`config.mk`:
```
export PLATFORM = ihp-sg13g2
export DESIGN_NAME = lsu
export DESIGN_NICKNAME = d
export VERILOG_FILES = /design/src/rtl/lsu_pkg.sv /design/src/rtl/lsu_align.sv /design/src/rtl/lsu.sv
export SDC_FILE = /design/constraint.sdc
export NUM_CORES = 1
export LEC_CHECK = 0
export BUFFER_PORTS_ARGS = -buffer_cell sg13g2_buf_2
export CAP_MARGIN = 20
export CORE_MARGIN = 24
export CORE_UTILIZATION = 46
export CTS_CLUSTER_DIAMETER = 40
export DETAILED_ROUTE_END_ITERATION = 16
export PLACE_DENSITY = 0.76
export SLEW_MARGIN = 30
export SYNTH_ARGS = -nofsm -noshare
export SYNTH_HDL_FRONTEND = slang
export SYNTH_SLANG_ARGS = --single-unit
```
`constraint.sdc`:
```
create_clock -name clk -period 1 [get_ports clk]
set_input_delay 0.05 -clock clk [delete_from_list [all_inputs] [get_ports clk]]
set_output_delay 0.05 -clock clk [all_outputs]
set_load 0.005 [all_outputs]
```
`src/rtl/lsu_pkg.sv`:
```
// rtl/lsu_pkg.sv - shared state, funct3 and error-code definitions for the load/store unit
package lsu_pkg;
    typedef enum logic [1:0] {
        IDLE = 2'd0,
        RD   = 2'd1,
        WR   = 2'd2
    } lsu_state_t;

    localparam logic [2:0] F3_LB  = 3'b000;
    localparam logic [2:0] F3_LH  = 3'b001;
    localparam logic [2:0] F3_LW  = 3'b010;
    localparam logic [2:0] F3_LBU = 3'b100;
    localparam logic [2:0] F3_LHU = 3'b101;
    localparam logic [2:0] F3_SB  = 3'b000;
    localparam logic [2:0] F3_SH  = 3'b001;
    localparam logic [2:0] F3_SW  = 3'b010;

    localparam logic [1:0] ERR_NONE     = 2'b00;
    localparam logic [1:0] ERR_MISALIGN = 2'b01;
    localparam logic [1:0] ERR_ACCESS   = 2'b10;
    localparam logic [1:0] ERR_ILLEGAL  = 2'b11;
endpackage

```
`src/rtl/lsu_align.sv`:
```
// rtl/lsu_align.sv - byte-enable, store-data replication and load extraction
module lsu_align
    import lsu_pkg::*;
#(
    parameter int XLEN = 32
) (
    input  logic [2:0]        funct3,
    input  logic [1:0]        offset,
    input  logic [XLEN-1:0]   wdata,
    input  logic [XLEN-1:0]   rd_data,
    output logic [XLEN/8-1:0] be,
    output logic [XLEN-1:0]   wr_data,
    output logic [XLEN-1:0]   load_data
);
    logic [XLEN-1:0] shifted;

    // funct3[1:0] is the access width for loads and stores alike; funct3[2] selects zero-extension.
    always_comb begin
        shifted   = rd_data >> {offset, 3'b000};
        be        = 4'b1111;
        wr_data   = wdata;
        load_data = shifted;
        case (funct3[1:0])
            2'b00: begin
                be        = 4'b0001 << offset;
                wr_data   = {4{wdata[7:0]}};
                load_data = funct3[2] ? {24'b0, shifted[7:0]} : {{24{shifted[7]}}, shifted[7:0]};
            end
            2'b01: begin
                be        = 4'b0011 << offset;
                wr_data   = {2{wdata[15:0]}};
                load_data = funct3[2] ? {16'b0, shifted[15:0]} : {{16{shifted[15]}}, shifted[15:0]};
            end
            default: begin
                be        = 4'b1111;
                wr_data   = wdata;
                load_data = shifted;
            end
        endcase
    end
endmodule

```
`src/rtl/lsu.sv`:
```
// rtl/lsu.sv - load/store unit: accept, fault check, bus handshake and writeback
module lsu
    import lsu_pkg::*;
#(
    parameter int XLEN     = 32,
    parameter int ADDR_LEN = 14
) (
    input  logic                clk,
    input  logic                rstb,
    input  logic                ex_valid,
    output logic                ex_ready,
    input  logic                ex_load,
    input  logic                ex_store,
    input  logic [2:0]          ex_funct3,
    input  logic [XLEN-1:0]     ex_addr,
    input  logic [XLEN-1:0]     ex_wdata,
    input  logic [4:0]          ex_rd,
    output logic [ADDR_LEN-1:0] addr,
    output logic                rd_req,
    output logic                wr_req,
    input  logic                rd_ready,
    input  logic                wr_ready,
    output logic [XLEN/8-1:0]   be,
    output logic [XLEN-1:0]     wr_data,
    input  logic [XLEN-1:0]     rd_data,
    output logic                wb_valid,
    output logic [4:0]          wb_rd,
    output logic [XLEN-1:0]     wb_data,
    output logic                err_valid,
    output logic [1:0]          err_code,
    output logic [XLEN-1:0]     err_addr
);
    lsu_state_t          state;
    logic [ADDR_LEN-1:0] addr_q;
    logic [2:0]          funct3_q;
    logic [XLEN-1:0]     wdata_q;
    logic [4:0]          rd_q;
    logic                accept;
    logic                mem_op;
    logic                illegal;
    logic                misalign;
    logic                access;
    logic [1:0]          fault_code;
    logic [XLEN/8-1:0]   be_raw;
    logic [XLEN-1:0]     load_data;

    assign ex_ready = (state == IDLE);
    assign accept   = ex_valid & ex_ready;
    assign mem_op   = ex_load | ex_store;

    always_comb begin
        illegal  = (ex_load & ex_store)
                 | (ex_load & ((ex_funct3 == 3'b011) | (ex_funct3[2:1] == 2'b11)))
                 | (ex_store & (ex_funct3 > F3_SW));
        misalign = mem_op & (((ex_funct3[1:0] == 2'b01) & ex_addr[0])
                 | ((ex_funct3[1:0] == 2'b10) & (ex_addr[1:0] != 2'b00)));
        access   = mem_op & (ex_addr[XLEN-1:ADDR_LEN] != '0);
        if (illegal)       fault_code = ERR_ILLEGAL;
        else if (misalign) fault_code = ERR_MISALIGN;
        else if (access)   fault_code = ERR_ACCESS;
        else               fault_code = ERR_NONE;
    end

    always_ff @(posedge clk or negedge rstb) begin
        if (!rstb) begin
            state     <= IDLE;
            addr_q    <= '0;
            funct3_q  <= '0;
            wdata_q   <= '0;
            rd_q      <= '0;
            wb_valid  <= 1'b0;
            wb_rd     <= '0;
            wb_data   <= '0;
            err_valid <= 1'b0;
            err_code  <= ERR_NONE;
            err_addr  <= '0;
        end else begin
            wb_valid  <= 1'b0;
            err_valid <= 1'b0;
            case (state)
                IDLE: if (accept) begin
                    addr_q   <= ex_addr[ADDR_LEN-1:0];
                    funct3_q <= ex_funct3;
                    wdata_q  <= ex_wdata;
                    rd_q     <= ex_rd;
                    if (fault_code != ERR_NONE) begin
                        err_valid <= 1'b1;
                        err_code  <= fault_code;
                        err_addr  <= ex_addr;
                    end else if (ex_load) begin
                        state <= RD;
                    end else if (ex_store) begin
                        state <= WR;
                    end
                end
                RD: if (rd_ready) begin
                    wb_valid <= 1'b1;
                    wb_rd    <= rd_q;
                    wb_data  <= load_data;
                    state    <= IDLE;
                end
                WR: if (wr_ready) state <= IDLE;
                default: state <= IDLE;
            endcase
        end
    end

    lsu_align #(.XLEN(XLEN)) u_align (
        .funct3    (funct3_q),
        .offset    (addr_q[1:0]),
        .wdata     (wdata_q),
        .rd_data   (rd_data),
        .be        (be_raw),
        .wr_data   (wr_data),
        .load_data (load_data)
    );

    // Requests decode straight from state so reset removes them without waiting for a clock.
    assign rd_req = (state == RD);
    assign wr_req = (state == WR);
    assign addr   = addr_q;
    assign be     = (state == IDLE) ? '0 : be_raw;
endmodule

```
`ihp-sg13g2_excerpts/config.mk`:
```
# From ihp-sg13g2/config.mk (excerpt)
# A value set with ?= is a default, which the design's own settings replace.
export DONT_USE_CELLS += \
sg13g2_lgcp_1 \
sg13g2_sighold \
sg13g2_slgcp_1 \
sg13g2_dfrbp_2
export MIN_ROUTING_LAYER    ?= Metal2
export MAX_ROUTING_LAYER    ?= Metal5
```
`ihp-sg13g2_excerpts/tech.lef`:
```
# From ihp-sg13g2/lef/sg13g2_tech.lef (excerpt)
LAYER Metal2
  TYPE ROUTING ;
  DIRECTION VERTICAL ;
  PITCH 0.48 ;
  WIDTH 0.20 ;
END Metal2
LAYER Metal3
  TYPE ROUTING ;
  DIRECTION HORIZONTAL ;
  PITCH 0.42 ;
  WIDTH 0.20 ;
END Metal3
LAYER Metal4
  TYPE ROUTING ;
  DIRECTION VERTICAL ;
  PITCH 0.48 ;
  WIDTH 0.20 ;
END Metal4
LAYER Metal5
  TYPE ROUTING ;
  DIRECTION HORIZONTAL ;
  PITCH 0.42 ;
  WIDTH 0.20 ;
END Metal5
# From ihp-sg13g2/lef/sg13g2_stdcell.lef (excerpt)
SITE CoreSite
  CLASS CORE ;
  SIZE 0.48 BY 3.78 ;
END CoreSite
```
`ihp-sg13g2_excerpts/setRC.tcl`:
```
# From ihp-sg13g2/setRC.tcl (excerpt)
# Resistance in kohm and capacitance in pF, per um of wire. Final timing uses extracted values instead.
set_layer_rc -layer Metal2 -resistance 2.53519E-03 -capacitance 1.69121E-04
set_layer_rc -layer Metal3 -resistance 1.54329E-03 -capacitance 1.82832E-04
set_layer_rc -layer Metal4 -resistance 6.31424E-04 -capacitance 1.66454E-04
set_layer_rc -layer Metal5 -resistance 6.84051E-04 -capacitance 8.57431E-05
set_wire_rc -signal -resistance 2.07259E-03 -capacitance 1.73072E-04
set_wire_rc -clock -resistance 2.48603E-03 -capacitance 1.44812E-04
```
`ihp-sg13g2_excerpts/cells.lib`:
```
/* Excerpt of the cell library that the flow read, with its values unchanged. It holds, for a
   selection of cell families, the type with the most instances after synthesis (run 1). Some cells
   of the worst setup path after synthesis (run 1) are included. Delay tables are given for some
   arcs of that path, cut to the rows and columns near its slews and loads. Of an arc's conditions,
   only those that set its delay on the path are kept. Further tables are examples, with their first
   few index points only. Other cells, attributes and tables are omitted. */
/* ihp-sg13g2/lib/sg13g2_stdcell_typ_1p20V_25C.lib */
library (sg13g2_stdcell_typ_1p20V_25C) {
  delay_model : table_lookup;
  capacitive_load_unit (1,pf);
  leakage_power_unit : "1pW";
  time_unit : "1ns";
  voltage_unit : "1V";
  nom_temperature : 25;
  nom_voltage : 1.2;
  operating_conditions (sg13g2_stdcell_typ_1p20V_25C) {
    process : 1;
    temperature : 25;
    voltage : 1.2;
  }
  lu_table_template (TIMING_DELAY_7x7ds1) {
    variable_1 : input_net_transition;
    variable_2 : total_output_net_capacitance;
  }
  power_lut_template (passive_POWER_7x1ds1) {
    variable_1 : input_transition_time;
  }
  cell (sg13g2_buf_8) {
    area : 23.5872;
    pin (X) {
      direction : "output";
      function : "A";
      timing () {
        related_pin : "A";
        timing_sense : positive_unate;
        timing_type : combinational;
        cell_rise (TIMING_DELAY_7x7ds1) {
          index_1 ("0.0966, 0.174, 0.3294");
          index_2 ("0.001, 0.1872");
          values ( \
            "0.0936785, 0.167695", \
            "0.118276, 0.194256", \
            "0.153844, 0.234287" \
          );
        }
      }
    }
    pin (A) {
      direction : "input";
      capacitance : 0.00856578;
    }
  }
  cell (sg13g2_dfrbpq_1) {
    area : 48.9888;
    cell_leakage_power : 510.516;
    pin (Q) {
      direction : "output";
      function : "IQ";
      timing () {
        related_pin : "CLK";
        timing_sense : non_unate;
        timing_type : rising_edge;
        cell_fall (TIMING_DELAY_7x7ds1) {
          index_1 ("0.0186, 0.0966");
          index_2 ("0.001, 0.0234, 0.039");
          values ( \
            "0.154285, 0.209118, 0.243731", \
            "0.191894, 0.246853, 0.281603" \
          );
        }
      }
    }
    pin (CLK) {
      direction : "input";
      capacitance : 0.00276968;
      internal_power () {
        rise_power (passive_POWER_7x1ds1) {
          index_1 ("0.0186, 0.0966, 0.174");
          values ( \
            "0.0110468, 0.0106605, 0.0106869" \
          );
        }
      }
    }
    pin (D) {
      direction : "input";
      capacitance : 0.00141962;
    }
    pin (RESET_B) {
      direction : "input";
      capacitance : 0.00508666;
    }
    ff (IQ,IQN) {
      clear : "RESET_B'";
      clocked_on : "CLK";
      next_state : "D";
    }
  }
  cell (sg13g2_inv_1) {
    area : 5.4432;
    cell_leakage_power : 63.0032;
    pin (Y) {
      direction : "output";
      function : "!(A)";
    }
    pin (A) {
      direction : "input";
      capacitance : 0.00286745;
    }
  }
  cell (sg13g2_mux2_1) {
    area : 18.144;
    cell_leakage_power : 246.339;
    pin (X) {
      direction : "output";
      function : "(!S*A0)+(S*A1)";
      timing () {
        related_pin : "S";
        timing_sense : negative_unate;
        timing_type : combinational;
        when : "(A0 * !A1)";
        cell_fall (TIMING_DELAY_7x7ds1) {
          index_1 ("0.0186, 0.0966");
          index_2 ("0.001, 0.0234");
          values ( \
            "0.138607, 0.204684", \
            "0.171992, 0.237997" \
          );
        }
      }
    }
    pin (A0) {
      direction : "input";
      capacitance : 0.00278055;
    }
    pin (A1) {
      direction : "input";
      capacitance : 0.00288461;
    }
    pin (S) {
      direction : "input";
      capacitance : 0.00505031;
    }
  }
  cell (sg13g2_nor4_2) {
    area : 21.7728;
    pin (Y) {
      direction : "output";
      function : "!(A+B+C+D)";
      timing () {
        related_pin : "A";
        timing_sense : negative_unate;
        timing_type : combinational;
        cell_rise (TIMING_DELAY_7x7ds1) {
          index_1 ("0.0186, 0.0966, 0.174");
          index_2 ("0.001, 0.0468, 0.078");
          values ( \
            "0.111204, 0.386114, 0.570494", \
            "0.13666, 0.41212, 0.597162", \
            "0.153314, 0.431654, 0.616906" \
          );
        }
      }
    }
    pin (A) {
      direction : "input";
      capacitance : 0.00575888;
    }
    pin (B) {
      direction : "input";
      capacitance : 0.00571716;
    }
    pin (C) {
      direction : "input";
      capacitance : 0.00567206;
    }
    pin (D) {
      direction : "input";
      capacitance : 0.00553397;
    }
  }
  cell (sg13g2_o21ai_1) {
    area : 9.072;
    cell_leakage_power : 126.64;
    pin (Y) {
      direction : "output";
      function : "!((A1+A2)*B1)";
      timing () {
        related_pin : "B1";
        timing_sense : negative_unate;
        timing_type : combinational;
        when : "(!A1 * A2)";
        cell_rise (TIMING_DELAY_7x7ds1) {
          index_1 ("0.0186, 0.0966");
          index_2 ("0.001, 0.0234, 0.039");
          values ( \
            "0.0262113, 0.103863, 0.156151", \
            "0.049992, 0.147256, 0.200681" \
          );
        }
      }
    }
    pin (A1) {
      direction : "input";
      capacitance : 0.00337155;
    }
    pin (A2) {
      direction : "input";
      capacitance : 0.0033406;
    }
    pin (B1) {
      direction : "input";
      capacitance : 0.00320963;
    }
  }
}
```
# == After elaboration in Yosys (flattened, before gate mapping) ==
# Cells that the tools add are included.
# totals
ff_bits,129
inputBits,111
out_inout_bits,126
word_cells,70
# classes
magnitude_cmp,1
n_eq_ne,12
shift,3
muxes,21
n_bitwise,13
reduce_logical,9
# ops
op,count
$pmux W32 S2,2
$mux W32,2
$shr A32 B5 Y32,1
$mux W2,9
$reduce_bool A18 Y1,1
$and A1 B1 Y1,8
$pmux W4 S2,1
$eq A2 B1 Y1 const B,3
$eq A2 B2 Y1 const B,3
$ne A2 B1 Y1 const B,3
$pmux W2 S3,1
$mux W1,5
$or A1 B1 Y1,5
$reduce_and A5 Y1,1
$logic_not A2 Y1,2
$mux W4,1
$reduce_and A2 Y1,2
$reduce_bool A2 Y1,2
$shl A1 B2 Y4 const A,1
$shl A2 B2 Y4 const A,1
$eq A3 B2 Y1 const B,1
$gt A3 B2 Y1 const B,1
$ne A3 B1 Y1 const B,1
$reduce_and A3 Y1,1
$ne A2 B2 Y1 const B,1

# == Logic depth before layout (Yosys ltp) ==
# Gate-level depths: netlist (run 1).
# depth
depth_word,10
ltp_mapped,8
ltp_nobuf,5

# == Hierarchy ==
# From an unflattened synthesis (run 1), not the netlist that was laid out.
# unflattened
cells_unflattened,545
hier_area_um2,11334.2
# modules_own_cells
mod,instances,cells_each,area_per_inst_um2,seq_area_each_um2
lsu,1,352,9313.3,6319.6
lsu_align,1,193,2020.9,0.0

# == Worst setup path before layout (run 1) ==
# OpenSTA, ideal clock, no wires.
# synth_path
kind,flip-flop to flip-flop
from,reg state[1]
to,reg err_addr[10]
setup_ns,0.122
t_arrival_ns,0.947
t_required_ns,0.878
path_slack_ns,-0.069
stages_incl_launch_ff,8
n_path_buf,3
synth_period_minus_slack_ns,1.069
path_cell_list,dfrbpq_1 > nor4_2 > buf_2 > o21ai_1 > o21ai_1 > buf_8 > buf_16 > mux2_1
# synth_between
elab_chain_len,3
# synth_rtl
element,line,source
from (decl),lsu.sv:33,lsu_state_t state;
from (signal assigned),lsu.sv:66,state <= IDLE;
from (signal assigned),lsu.sv:91,state <= RD;
from (signal assigned),lsu.sv:93,state <= WR;
$logic_not A2 Y1 *,"lsu.sv:47, lsu.sv:80",
$and A1 B1 Y1,lsu.sv:48,assign accept = ex_valid & ex_ready;
$reduce_and A3 Y1 (no source line) *,--,
to (signal assigned),lsu.sv:89,err_addr <= ex_addr;
to (decl),lsu.sv:31,output logic [XLEN-1:0] err_addr
# Mark *: on every way between the ends. The rest lies on a longest branch, timed or not.
# A chain may end at the register's enable or synchronous reset.

# == Worst setup path after layout (run 1) ==
# layout_path
from,reg funct3_q[0]
to,reg wb_data[19]
# layout_between
elab_chain_len,2
elab_cells_between_ends,3
cone_classes,eq/ne (1); mux (1); reduce/logical (1)
# layout_rtl
element,line,source
from (decl),lsu.sv:35,logic [2:0] funct3_q;
from (signal assigned),lsu.sv:83,funct3_q <= ex_funct3;
$eq A2 B1 Y1 or $logic_not A2 Y1 (tied branches),lsu_align.sv:23,case (funct3[1:0])
$pmux W32 S2 *,lsu_align.sv:23,
to (signal assigned),lsu.sv:99,wb_data <= load_data;
to (decl),lsu.sv:28,"output logic [XLEN-1:0] wb_data,"
# Marked as above.

# == The excerpt's cells in the synthesized netlist (run 1) ==
# synth_cells_by_type
cell_type,count,total_area_um2
dfrbpq_1,129,6319.6
mux2_1,113,2050.3
o21ai_1,61,553.4
inv_1,50,272.2
buf_8,2,47.2
nor4_2,2,43.5
types not in the excerpt (23),194,1865.8
all cells,551,11151.9

# == Worst setup path after synthesis (run 1), arc by arc ==
# OpenSTA, ideal clock, no wires.
# synth_launch
kind,flip-flop to flip-flop
launch_clk_at_ns,0.0000
# synth_path_arcs
cell_type,arc,edges,input_transition_ns,load_cap_pF,cell_delay_ns,out_arrival_ns
dfrbpq_1,CLK -> Q,rise -> fall,0.0000,0.0168,0.1839,0.1839
nor4_2,A -> Y,fall -> rise,0.0597,0.0027,0.1346,0.3185
buf_2,A -> X,rise -> rise,0.0876,0.0338,0.1401,0.4586
o21ai_1,B1 -> Y,rise -> fall,0.0800,0.0060,0.0713,0.5298
o21ai_1,B1 -> Y,fall -> rise,0.0570,0.0087,0.0680,0.5978
buf_8,A -> X,rise -> rise,0.1255,0.0587,0.1260,0.7238
buf_16,A -> X,rise -> rise,0.0463,0.0510,0.0793,0.8031
mux2_1,S -> X,rise -> fall,0.0278,0.0014,0.1438,0.9469
# synth_capture
t_arrival_ns,0.9469
t_required_ns,0.8783
path_slack_ns,-0.0686

==> results of run 1 <==
## area by class of cell
type,instances,area [µm²]
Clock buffer,50,1510
Clock inverter,1,5.44
Fill cell,797,5020
Inverter,50,279
Multi-Input combinational cell,332,4210
Sequential cell,129,6330
Timing Repair Buffer,498,6160
## cell families (layout without fill, tap and decap cells)
family          after synthesis  count (layout)  synth area share [%]
simple gates                 97              97                  7.58
buf+inv                      90             599                  6.43
mux                         114             114                  18.7
flops                       129             129                  56.7
xor+xnor                      1               1                 0.130
compound gates              120             120                  10.5
## flip-flops by register name, indices dropped and copies added (netlist names)
register	cells
err_addr	32
wb_data	32
wdata_q	32
addr	14
rd_q	5
wb_rd	5
funct3_q	3
err_code	2
state	2
err_valid	1
wb_valid	1
## layer usage
layer	wire [µm]	part of all wire, %	GRT usage, %	up-vias
Metal3	14900	42	16.4	227
Metal4	1750	4.9	0.960	2
Metal2	19100	54	26.8	3067
Metal1	-	-	-	3047
Metal5	3	0.0084	0	-
## placed cells by master (no fill, tap or decap), types with 3 or more instances in the layout
cell type      Yosys  routed
dlygate4sd3_1      0      93
dfrbpq_2           0       6
nor2b_1           12       7
buf_8              2      71
o21ai_1           61      61
nor2b_2            0       5
nor4_2             2       3
buf_2             13     259
nand2_1           38      32
and2_1             9       9
or2_1              8       8
buf_1             20      84
nor2_2             4       6
a21oi_1           23      17
mux2_1           113     113
a22oi_1           32      32
nor2_1            11       9
buf_4              3      11
dfrbpq_1         129     123
a21oi_2            1       7
nor4_1             5       4
inv_1             50      49
nand2_2            2       8
buf_16             2      30
a221oi_1           3       3
## metrics by stage
stage	cell area, µm²	TNS [ns]
2_1_floorplan	11200	-0.801
3_3_place_gp	14100	-4.38
3_5_place_dp	14100	-6.65
4_1_cts	17600	-6.82
5_1_grt	18500	-18.57
6_report	18500	-12.84
## worst max path at each step
| stage | start | end | slack (ns) |
|---|---|---|---|
| finish | funct3_q[0]$_DFFE_PN0P_ | wb_data[19]$_DFFE_PN0P_ | -0.20 |
| global route | funct3_q[0]$_DFFE_PN0P_ | wr_data[26] | -0.26 |
| CTS | funct3_q[0]$_DFFE_PN0P_ | wr_data[15] | -0.19 |
| detailed placement | ex_addr[14] | err_addr[29]$_DFFE_PN0P_ | -0.20 |
| global placement | ex_addr[14] | err_addr[25]$_DFFE_PN0P_ | -0.13 |
| floorplan | state[0]$_DFFE_PN0P_ | err_addr[10]$_DFFE_PN0P_ | -0.05 |
## worst min-delay path, delay by kind of cell
family                 cells  cell delay [ns]
muxes                      1             0.11
AOI/OAI and AO/OA          2             0.13
buffers and inverters      1             0.06
## repair_timing
| item | in CTS | in global routing |
|---|---|---|
| resized for setup | 52 | 88 |
| endpoints found under the hold margin | 106 | 1 |
| endpoints found under the setup margin | 79 | 132 |
| setup buffers | 22 | 25 |
| pin swaps | 6 | 27 |
| hold buffers | 92 | 1 |
## where the power goes
part	internal, mW	switching [mW]
clock network	4.75	1.91
registers	8.34	0.500
logic	2.28	1.59
==> results.md, run 1 <==
- Status: complete, but fails checks
- Failing checks: fanout limit, setup timing
- Cell taking the most area after synthesis: dfrbpq_1
- Placed cell count: 872
- DR WL/cell: ~34 µm
- Crit path time final: 1.20 ns
- Final core occ: 78.7%
- GP Congestion: 0.627
- Period utilization: 120%
- Clock Sinks: 129
- Congestion Overflow GR: 0
- Layout Cells excl Fill: 1,060
- Slew Limit Fails: 0
- CP cell instances: buf_1, buf_8, mux2_1, a221oi_1, nor4_2, nor2_2, buf_2, a22oi_1
- Vias per cell: 5.98
- H-tree levels: 5
- Rel. slew slack: 90.8%
- WP data required: 1.24 ns
- Die area: 41,500 µm²
- Antenna violations before repair: 0
- Ys flop type: dfrbpq_1
- # DRC: 0
- Fmax: 835 MHz
- I/O Buffers: between 200 and 250
- First-pass GRT wire length: 49.9 mm
- Clk_skew: 0.00533 ns
- Synth top area cells: dfrbpq_1 57%, mux2_1 18%, o21ai_1 5.0%
- WHS Path Cells: 4
- Worst-Skew Late Latency: 0.36 ns
- CTS Buffer Depth: 3
- Count of cell types in the netlist: 29
- Max-fanout violation count: 1
- # Max-Cap Violations: 0
- Final ANT Viol Nets: 0
- DP HPWL: about 25 mm
- DR iter-0 viols: 490
- Max FO, Critical Path: 5
- Final Setup Violations: 132
- Worst path max stage delay: 0.19 ns
- Area Overhead vs Synth: 65.8%
- CTS tree: done
- Die height: 204 µm
- Hold WC Path Type: primary input to flip-flop
- Post-synth top cells: 129 x dfrbpq_1, 113 x mux2_1, 61 x o21ai_1, 50 x inv_1, 38 x nand2_1
- Warnings, synthesis: 1
- Number of diodes: 0
- FF-to-FF Start: funct3_q[0]$_DFFE_PN0P_
- Fraction of final layout cells with drive strength greater than 1: 38.6%
- GRT Total Usage: 10.7%
- Peak VDD IR: 13.7 mV
- Overall Power: 19.4 mW
- Worst setup SP type: flip-flop
- Fin nets: 1,171
- Clock slew at reported path FFs: ~0.020 ns
- Core Footprint: 23,500 µm²
- Via count: approximately 6,300
- Worst-Margin Slew: 0.231 ns
- Power per cell area: 1050 nW/µm²
- Worst R2R End: wb_data[19]$_DFFE_PN0P_
- Largest net degree at the start of global routing: 17
- Hold path endpoint: wb_data[5]$_DFFE_PN0P_
- Setup WS post-layout: -0.198 ns
- I/O Pins: 237
- Die W: 204 µm
- Crit path depth: 8
- Family with the most delay on the worst path: buffers and inverters
- TritonCTS buffer count: 49
- CP Data Arrival Time: 1.43 ns
- Mapped Avg Cell Area: 20.2 µm²
- Placement Setup Slack: -0.205 ns
- #FFs+latches synth: 129
- R2R depth: 8
- WP buf/inv: 3
- Cell Area, Synth: 11,200 µm²
- Number of global-route vias before repair: 6,426
- Worst Setup Path Type: flip-flop to flip-flop
- Lkg Pwr: roughly 550 nW
- Synthesized instance count: 551
- Register area share after synthesis: around 57%
- CTS root buf: buf_8
- Max stage delay cell, worst path: dfrbpq_2
- Initial Utilization: 47.4%
- Final hold violations: 0
- CP Capture Type: flip-flop
- Fin Hold WS: between 0.02 and 0.025 ns
- Syn nets: roughly 660
- Cell with the most instances after synthesis: dfrbpq_1
- WL final: 35.7 mm
- Worst min-delay path startpoint: rd_data[5]
- TAP cells: 0
- FP Rows: 40
- RSZ-0062 raised after global routing: true
- 1st-pass router iterations: 5
- R2R Setup Slk: -0.20 ns
- Share of Yosys cell area claimed by the top area cell type: 56.7%
No activity file was read; power rests on OpenSTA's default activity.
==> inputs of run 2 (changes only) <==
--- a/config.mk
+++ b/config.mk
@@ -11,8 +11,10 @@
 export CORE_UTILIZATION = 46
 export CTS_CLUSTER_DIAMETER = 40
 export DETAILED_ROUTE_END_ITERATION = 16
+export GPL_ROUTABILITY_DRIVEN = 1
 export PLACE_DENSITY = 0.76
 export SLEW_MARGIN = 30
 export SYNTH_ARGS = -nofsm -noshare
 export SYNTH_HDL_FRONTEND = slang
+export SYNTH_HIERARCHICAL = 1
 export SYNTH_SLANG_ARGS = --single-unit
==> run 2 against run 1 <==
Effect of this change: the run still ends with fanout limit, setup timing unresolved; clock skew rose by 0.0057 ns; area after synthesis up 1.6%; register-to-register slack better by 0.02 ns; cell count shrank 3.4%; final area shrank 2.5%; critical path depth is 2 lower; sequential share of layout area increased by 0.87 points; critical path type is now flip-flop to primary output.
==> results.md, run 2 <==
- Status: complete, but fails checks
- Failing checks: fanout limit, setup timing
- Slew Limit Fails: 0 (unchanged)
- Clock Sinks: 129 (unchanged)
- Max FO, Critical Path: 8 (+3)
- Setup total negative slack: -9.35 ns (+3.49 ns)
- DP HPWL: 23.9 mm (-3.6%)
- Layer with the highest usage: Metal2
- Worst-Margin Slew: 0.239 ns (+0.00841 ns)
- Area Overhead vs Synth: 59.1%
- Initial Utilization: 47.8% (+0.33 points)
- DR WL/cell: 33.5 µm (-0.68%)
- Power per cell area: 1060 nW/µm² (+1.6%)
- CTS Buffer Depth: 3 (unchanged)
- Die height: 205 µm (+0.62%)
- Fin nets: 1,134 (-3.2%)
- Core Footprint: 23,700 µm² (+0.93%)
- Metal4 wire length: 1.42 mm (-19%)
- Post-synth top cells: 138 x mux2_1, 129 x dfrbpq_1, 63 x o21ai_1, 39 x nand2_1, 27 x inv_1
- Via count: 6,140 (-3.2%)
- FP Rows: 40 (unchanged)
- Synthesized instance count: 545 (-1.1%)
- CP cell instances: buf_8, buf_16, inv_4, o21ai_1, nor2b_1, buf_2
- CP Capture Type: primary output
- Fmax: 846 MHz (+1.4%)
- Max stage delay cell, worst path: dfrbpq_2
- GRT Total Usage: 10.5% (-0.27 points)
- Routing usage on Metal3: 15.8% (-0.59 points)
- Most common cell after layout, fill and taps aside: buf_2
- Highest-count cells in the layout ignoring fill and taps: 262 x buf_2, 138 x mux2_1, 123 x dfrbpq_1
- Share of Yosys cell area claimed by the top area cell type: 55.8% (-0.91 points)
- # Max-Cap Violations: 0 (unchanged)
- GP Congestion: 0.616 (-1.6%)
- TAP cells: 0 (unchanged)
- Fin Hold WS: 0.0217 ns (+0.000983 ns)
- Clock slew at reported path FFs: 0.02 ns (about the same)
- Cell Area, Synth: 11,300 µm² (+1.6%)
- Antenna violations before repair: 0 (unchanged)
- Clk_skew: 0.0110 ns (+0.00569 ns)
- Final ANT Viol Nets: 0 (unchanged)
- Worst-Skew Late Latency: 0.37 ns (about the same)
- CTS root buf: buf_8
- RSZ-0062 raised after global routing: true
- Metal2 Usage GRT: 26.8% (about the same)
- WP buf/inv: 4 (+1)
- Peak VDD IR: 13.6 mV (-0.92%)
- WP data required: 0.95 ns (-0.29 ns)
- Congestion Overflow GR: 0 (unchanged)
- TritonCTS buffer count: 49 (unchanged)
- Hold WC Path Type: primary input to flip-flop
- Warnings, synthesis: 4 (+3)
- DR iter-0 viols: 491 (+0.20%)
- R2R depth: 7 (-1)
- Overall Power: 19.2 mW (-0.90%)
- #FFs+latches synth: 129 (unchanged)
- I/O Pins: 237 (unchanged)
- I/O Buffers: 236 (unchanged)
- CTS tree: done
- Die area: 42,000 µm² (+1.2%)
- Lkg Pwr: 569 nW (+4.0%)
- Mapped Avg Cell Area: 20.8 µm² (+2.7%)
- Synth top area cells: dfrbpq_1 56%, mux2_1 22%, o21ai_1 5.0%
- Placement Setup Slack: -0.330 ns (-0.126 ns)
- Number of global-route vias before repair: 6,340 (-1.3%)
- Worst path max stage delay: 0.21 ns (+0.02 ns)
- Count of cell types in the netlist: 26 (-10%)
- CP Data Arrival Time: 1.13 ns (-0.30 ns)
- First-pass GRT wire length: 49.1 mm (-1.6%)
- H-tree levels: 5 (unchanged)
- # DRC: 0 (unchanged)
- Metal4 usage: 0.514% (-0.45 points)
- Family with the most delay on the worst path: buffers and inverters
- Metal3 Wirelength: 14.2 mm (-4.3%)
- Fraction of final layout cells with drive strength greater than 1: 38.9% (+0.28 points)
- Number of diodes: 0 (unchanged)
- Cell taking the most area after synthesis: dfrbpq_1
- Final hold violations: 0 (unchanged)
- Ys flop type: dfrbpq_1
- WL Metal2: 18.6 mm (-2.6%)
- Setup WS post-layout: -0.182 ns (+0.0162 ns)
- 1st-pass router iterations: 5 (unchanged)
- Final Setup Violations: 86 (-35%)
- Cell with the most instances after synthesis: mux2_1
- Crit path time final: 1.18 ns (-0.0162 ns)
- Max-fanout violation count: 1 (unchanged)
- Period utilization: 118% (-1.6 points)
- WHS Path Cells: 4 (unchanged)
- Top flop regs: err_addr (32), wb_data (32), wdata_q (32)
- Worst setup SP type: flip-flop
- Syn nets: 656 (-0.91%)
- Rel. slew slack: 90.5% (-0.34 points)
- WL final: 34.3 mm (-4.1%)
- Die W: 205 µm (+0.62%)
- Register area share after synthesis: 55.8% (-0.91 points)
- Crit path depth: 6 (-2)
- Worst Setup Path Type: flip-flop to primary output
- Largest net degree at the start of global routing: 17 (unchanged)
- Vias per cell: 6.00 (+0.20%)
[run 2: cell count changes after synthesis, sizes merged, moves of 8 or more]
cell / change
mux2: +25
or2: -8
nand3: +16
a22oi: -23
and2: +8
inv: -22
[run 2: layout make-up]
| cell class | instances | area, µm² |
|---|---|---|
| Clock buffer | 51 | 1520 |
| Clock inverter | 1 | 5.44 |
| Fill cell | 882 | 5690 |
| Inverter | 28 | 165 |
| Multi-Input combinational cell | 348 | 4510 |
| Sequential cell | 129 | 6330 |
| Timing Repair Buffer | 467 | 5510 |
[run 2: worst paths after layout]
check                                        from                      end  slack [ns]
setup / recovery              addr[1]$_DFFE_PN0P_                    be[3]       -0.18
hold / removal                        rd_data[26]  wb_data[26]$_DFFE_PN0P_        0.02
setup reg to reg              addr[1]$_DFFE_PN0P_   wb_data[9]$_DFFE_PN0P_       -0.18
hold reg to reg            wb_data[3]$_DFFE_PN0P_   wb_data[3]$_DFFE_PN0P_        0.31
max in group asynchronous                    rstb  wdata_q[16]$_DFFE_PN0P_        0.58
min in group asynchronous                    rstb   wb_data[7]$_DFFE_PN0P_        0.08
[run 2: metal layers]
layer / part of all wire (%) / vias to the layer above
Metal5: 0.070 / -
Metal4: 4.1 / 4
Metal3: 41 / 241
Metal2: 54 / 2913
Metal1: - / 2982
[run 2: timing repair]
action,CTS,global route
resized for setup,72,49
hold buffers,83,0
hold endpoints to repair,94,0
setup endpoints to repair,117,119
gates cloned,0,0
pin swaps,11,13
setup buffers,18,14
[run 2: tightest hold or removal path, delay by kind of cell]
family                 cells  cell delay [ns]
buffers and inverters      1             0.07
multiplexers               1             0.09
AND/OR/NAND/NOR            2             0.11
[run 2: cell families after synthesis]
logic type	Yosys count	share of synthesized area (%)
multiplexers	138	22.1
flip-flops	129	55.8
AND/OR/NAND/NOR	109	8.26
AO/OA/AOI/OAI	100	8.24
buffers and inverters	68	5.52
XOR/XNOR	1	0.128
[run 2: report_power, final]
group	switching (mW)	internal [mW]	total, mW
Sequential	0.493	8.32	8.82
Clock	1.96	4.76	6.72
Combinational	1.46	2.20	3.66
Total	3.91	15.3	19.2
[run 2: stage by stage]
step / cell area [µm²] / util, % / std cells
floorplan: 11400 / - / 545
global placement: 14200 / 59.6 / 861
CTS: 17600 / 74.2 / 1013
finish: 18000 / 76.0 / 1024
global route: 18000 / 76.0 / 1024
detailed placement: 14200 / 59.6 / 861
==> inputs of run 3 (changes only) <==
--- a/config.mk
+++ b/config.mk
@@ -9,10 +9,9 @@
 export CAP_MARGIN = 20
 export CORE_MARGIN = 24
 export CORE_UTILIZATION = 46
-export CTS_CLUSTER_DIAMETER = 40
 export DETAILED_ROUTE_END_ITERATION = 16
 export GPL_ROUTABILITY_DRIVEN = 1
-export PLACE_DENSITY = 0.76
+export PLACE_DENSITY = 0.84
 export SLEW_MARGIN = 30
 export SYNTH_ARGS = -nofsm -noshare
 export SYNTH_HDL_FRONTEND = slang
==> run 3 against run 2 <==
Effect of this change: the flow still finishes with violations (fanout limit, setup timing); total power is 1.5% higher; setup slack better by 0.0055 ns; routed wire length is 10% higher; die area stayed put; maximum frequency grew 0.47%; critical endpoint is now wb_data[25]$_DFFE_PN0P_; critical path depth rose by 1; cell count rose by 1.7%; clock skew is 0.0037 ns lower.
==> results.md, run 3 (same netlist as run 2, synthesis figures left out) <==
- Worst Setup Path Type: flip-flop to flip-flop
- Fmax: 850 MHz (+0.47%)
- CTS Buffer Depth: 3 (unchanged)
- Die W: 205 µm (unchanged)
- CP Capture Type: flip-flop
- Area Overhead vs Synth: 63.4%
- Die area: 42,000 µm² (unchanged)
- Layout Cells excl Fill: 1,041 (+1.7%)
- FP Rows: 40 (unchanged)
- Highest-count cells in the layout ignoring fill and taps: 253 x buf_2, 137 x mux2_1, 123 x dfrbpq_1
- Worst-Skew Late Latency: 0.37 ns (about the same)
- Family with the most delay on the worst path: multiplexers
- Via count: 6,468 (+5.3%)
- CTS tree: done
- Final hold violations: 0 (unchanged)
- Top flop regs: err_addr (32), wb_data (32), wdata_q (32)
- Worst-Margin Slew: 0.265 ns (+0.0256 ns)
- Final Setup Violations: 87 (+1.2%)
- Rel. slew slack: 89.4% (-1.0 points)
- CP cell instances: buf_1, mux2_1, a22oi_1, nand2b_2, buf_1, nand3_1, mux2_1
- Lkg Pwr: 558 nW (-1.9%)
- Antenna violations before repair: 0 (unchanged)
- Most common cell after layout, fill and taps aside: buf_2
- WL final: 37.8 mm (+10%)
- Core Footprint: 23,700 µm² (unchanged)
- # Max-Cap Violations: 0 (unchanged)
- I/O Pins: 237 (unchanged)
- Status: complete, but fails checks
- Placed cell count: 878 (+2.0%)
- WP data required: 1.25 ns (+0.30 ns)
- Max-fanout violation count: 1 (unchanged)
- # fillers: 807 (-8.5%)
- Slew Limit Fails: 0 (unchanged)
- Number of global-route vias before repair: 6,539 (+3.1%)
- CP Data Arrival Time: 1.42 ns (+0.29 ns)
- Setup total negative slack: -9.62 ns (-0.268 ns)
- First-pass GRT wire length: 51.9 mm (+5.8%)
- GRT Total Usage: 11.1% (+0.64 points)
- Worst setup SP type: flip-flop
- Final ANT Viol Nets: 0 (unchanged)
- Metal3 Wirelength: 16.0 mm (+13%)
- TAP cells: 0 (unchanged)
- DP HPWL: 23.7 mm (-1.0%)
- Hold WC Path Type: primary input to flip-flop
- Crit path time final: 1.18 ns (-0.00553 ns)
- GP Congestion: 0.617 (+0.19%)
- # DRC: 0 (unchanged)
- Die height: 205 µm (unchanged)
- Congestion Overflow GR: 0 (unchanged)
- DR WL/cell: 36.3 µm (+8.5%)
- H-tree levels: 5 (unchanged)
- WL Metal2: 19.2 mm (+3.1%)
- 1st-pass router iterations: 5 (unchanged)
- Number of diodes: 0 (unchanged)
- Fin nets: 1,151 (+1.5%)
- Vias per cell: 6.21 (+3.6%)
- Worst path max stage delay: 0.21 ns (about the same)
- I/O Buffers: 236 (unchanged)
- Max stage delay cell, worst path: dfrbpq_2
- Failing checks: fanout limit, setup timing
- WP buf/inv: 2 (-2)
- Fraction of final layout cells with drive strength greater than 1: 39.6% (+0.71 points)
- Period utilization: 118% (-0.55 points)
- CTS root buf: buf_8
- Metal4 wire length: 2.56 mm (+80%)
- Initial Utilization: 47.8% (unchanged)
- Max FO, Critical Path: 5 (-3)
- Clk_skew: 0.00730 ns (-0.00373 ns)
- Power per cell area: 1050 nW/µm² (-1.2%)
- Peak VDD IR: 10.9 mV (-19%)
- TritonCTS buffer count: 49 (unchanged)
- Clock slew at reported path FFs: 0.02 ns (about the same)
- RSZ-0062 raised after global routing: true
- Largest net degree at the start of global routing: 17 (unchanged)
- Placement Setup Slack: -0.217 ns (+0.114 ns)
- Clock Sinks: 129 (unchanged)
- DR iter-0 viols: 539 (+9.8%)
- Setup WS post-layout: -0.176 ns (+0.00553 ns)
run 3: cell count changes in the layout (fill, tap and decap cells not counted), sizes merged:
cell,before,now
dlygate4sd3,83,85
buf,435,450
run 3: layer usage:
layer / share of wire [%] / track usage, %
Metal5: 0.12 / 0
Metal4: 6.8 / 0.609
Metal3: 42 / 17.3
Metal2: 51 / 27.7
run 3: final timing paths:
kind | start | endpoint | slack, ns | cells past startpoint
min in group asynchronous | rstb | addr[8]$_DFFE_PN0P_ | 0.41 | 3
max in group asynchronous | rstb | wdata_q[10]$_DFFE_PN0P_ | 0.26 | 4
worst min-delay path | rd_data[26] | wb_data[26]$_DFFE_PN0P_ | 0.02 | 4
worst max register to register | addr[1]$_DFFE_PN0P_ | wb_data[25]$_DFFE_PN0P_ | -0.18 | 7
worst min register to register | err_code[1]$_DFFE_PN0P_ | err_code[1]$_DFFE_PN0P_ | 0.31 | 2
worst max-delay path | addr[1]$_DFFE_PN0P_ | wb_data[25]$_DFFE_PN0P_ | -0.18 | 7
run 3: final cells by class:
class                      count  area (µm²)  share of cell area (%)
clock buffer                  51        1520                    8.20
clock inverter                 1        5.44                  0.0294
inverter                      28         163                   0.882
multi-input combinational    348        4530                    24.5
sequential                   129        6330                    34.2
timing repair buffer         484        5970                    32.3
run 3: per-stage QoR:
step	hold slack, ns	power (mW)	util (%)	area (µm²)
after global routing	0.0114	20.2	78.1	18500
after CTS	0.000696	19.0	75.2	17800
final	0.0189	19.5	78.1	18500
after detailed placement	0.242	11.8	60.8	14400
after global placement	0.228	11.7	60.8	14400
after floorplan	0.147	10.1	-	11400
run 3: report_power, final:
part | switching, mW | total (mW) | internal [mW]
clock | 2.02 | 6.78 | 4.76
combinational | 1.55 | 3.86 | 2.31
sequential | 0.515 | 8.84 | 8.32
run 3: tightest hold or removal path, stage by stage:
cell     delay [ns]
buf_2          0.07
nand2_1        0.06
nand3_1        0.06
mux2_1         0.09
run 3: what timing repair did:
item                       4_1_cts  5_1_grt
pin swaps                        8       14
gates resized for setup         70       69
setup buffers                   17       13
setup endpoints to repair       85      129
hold buffers                    84        1
hold endpoints to repair        96        1
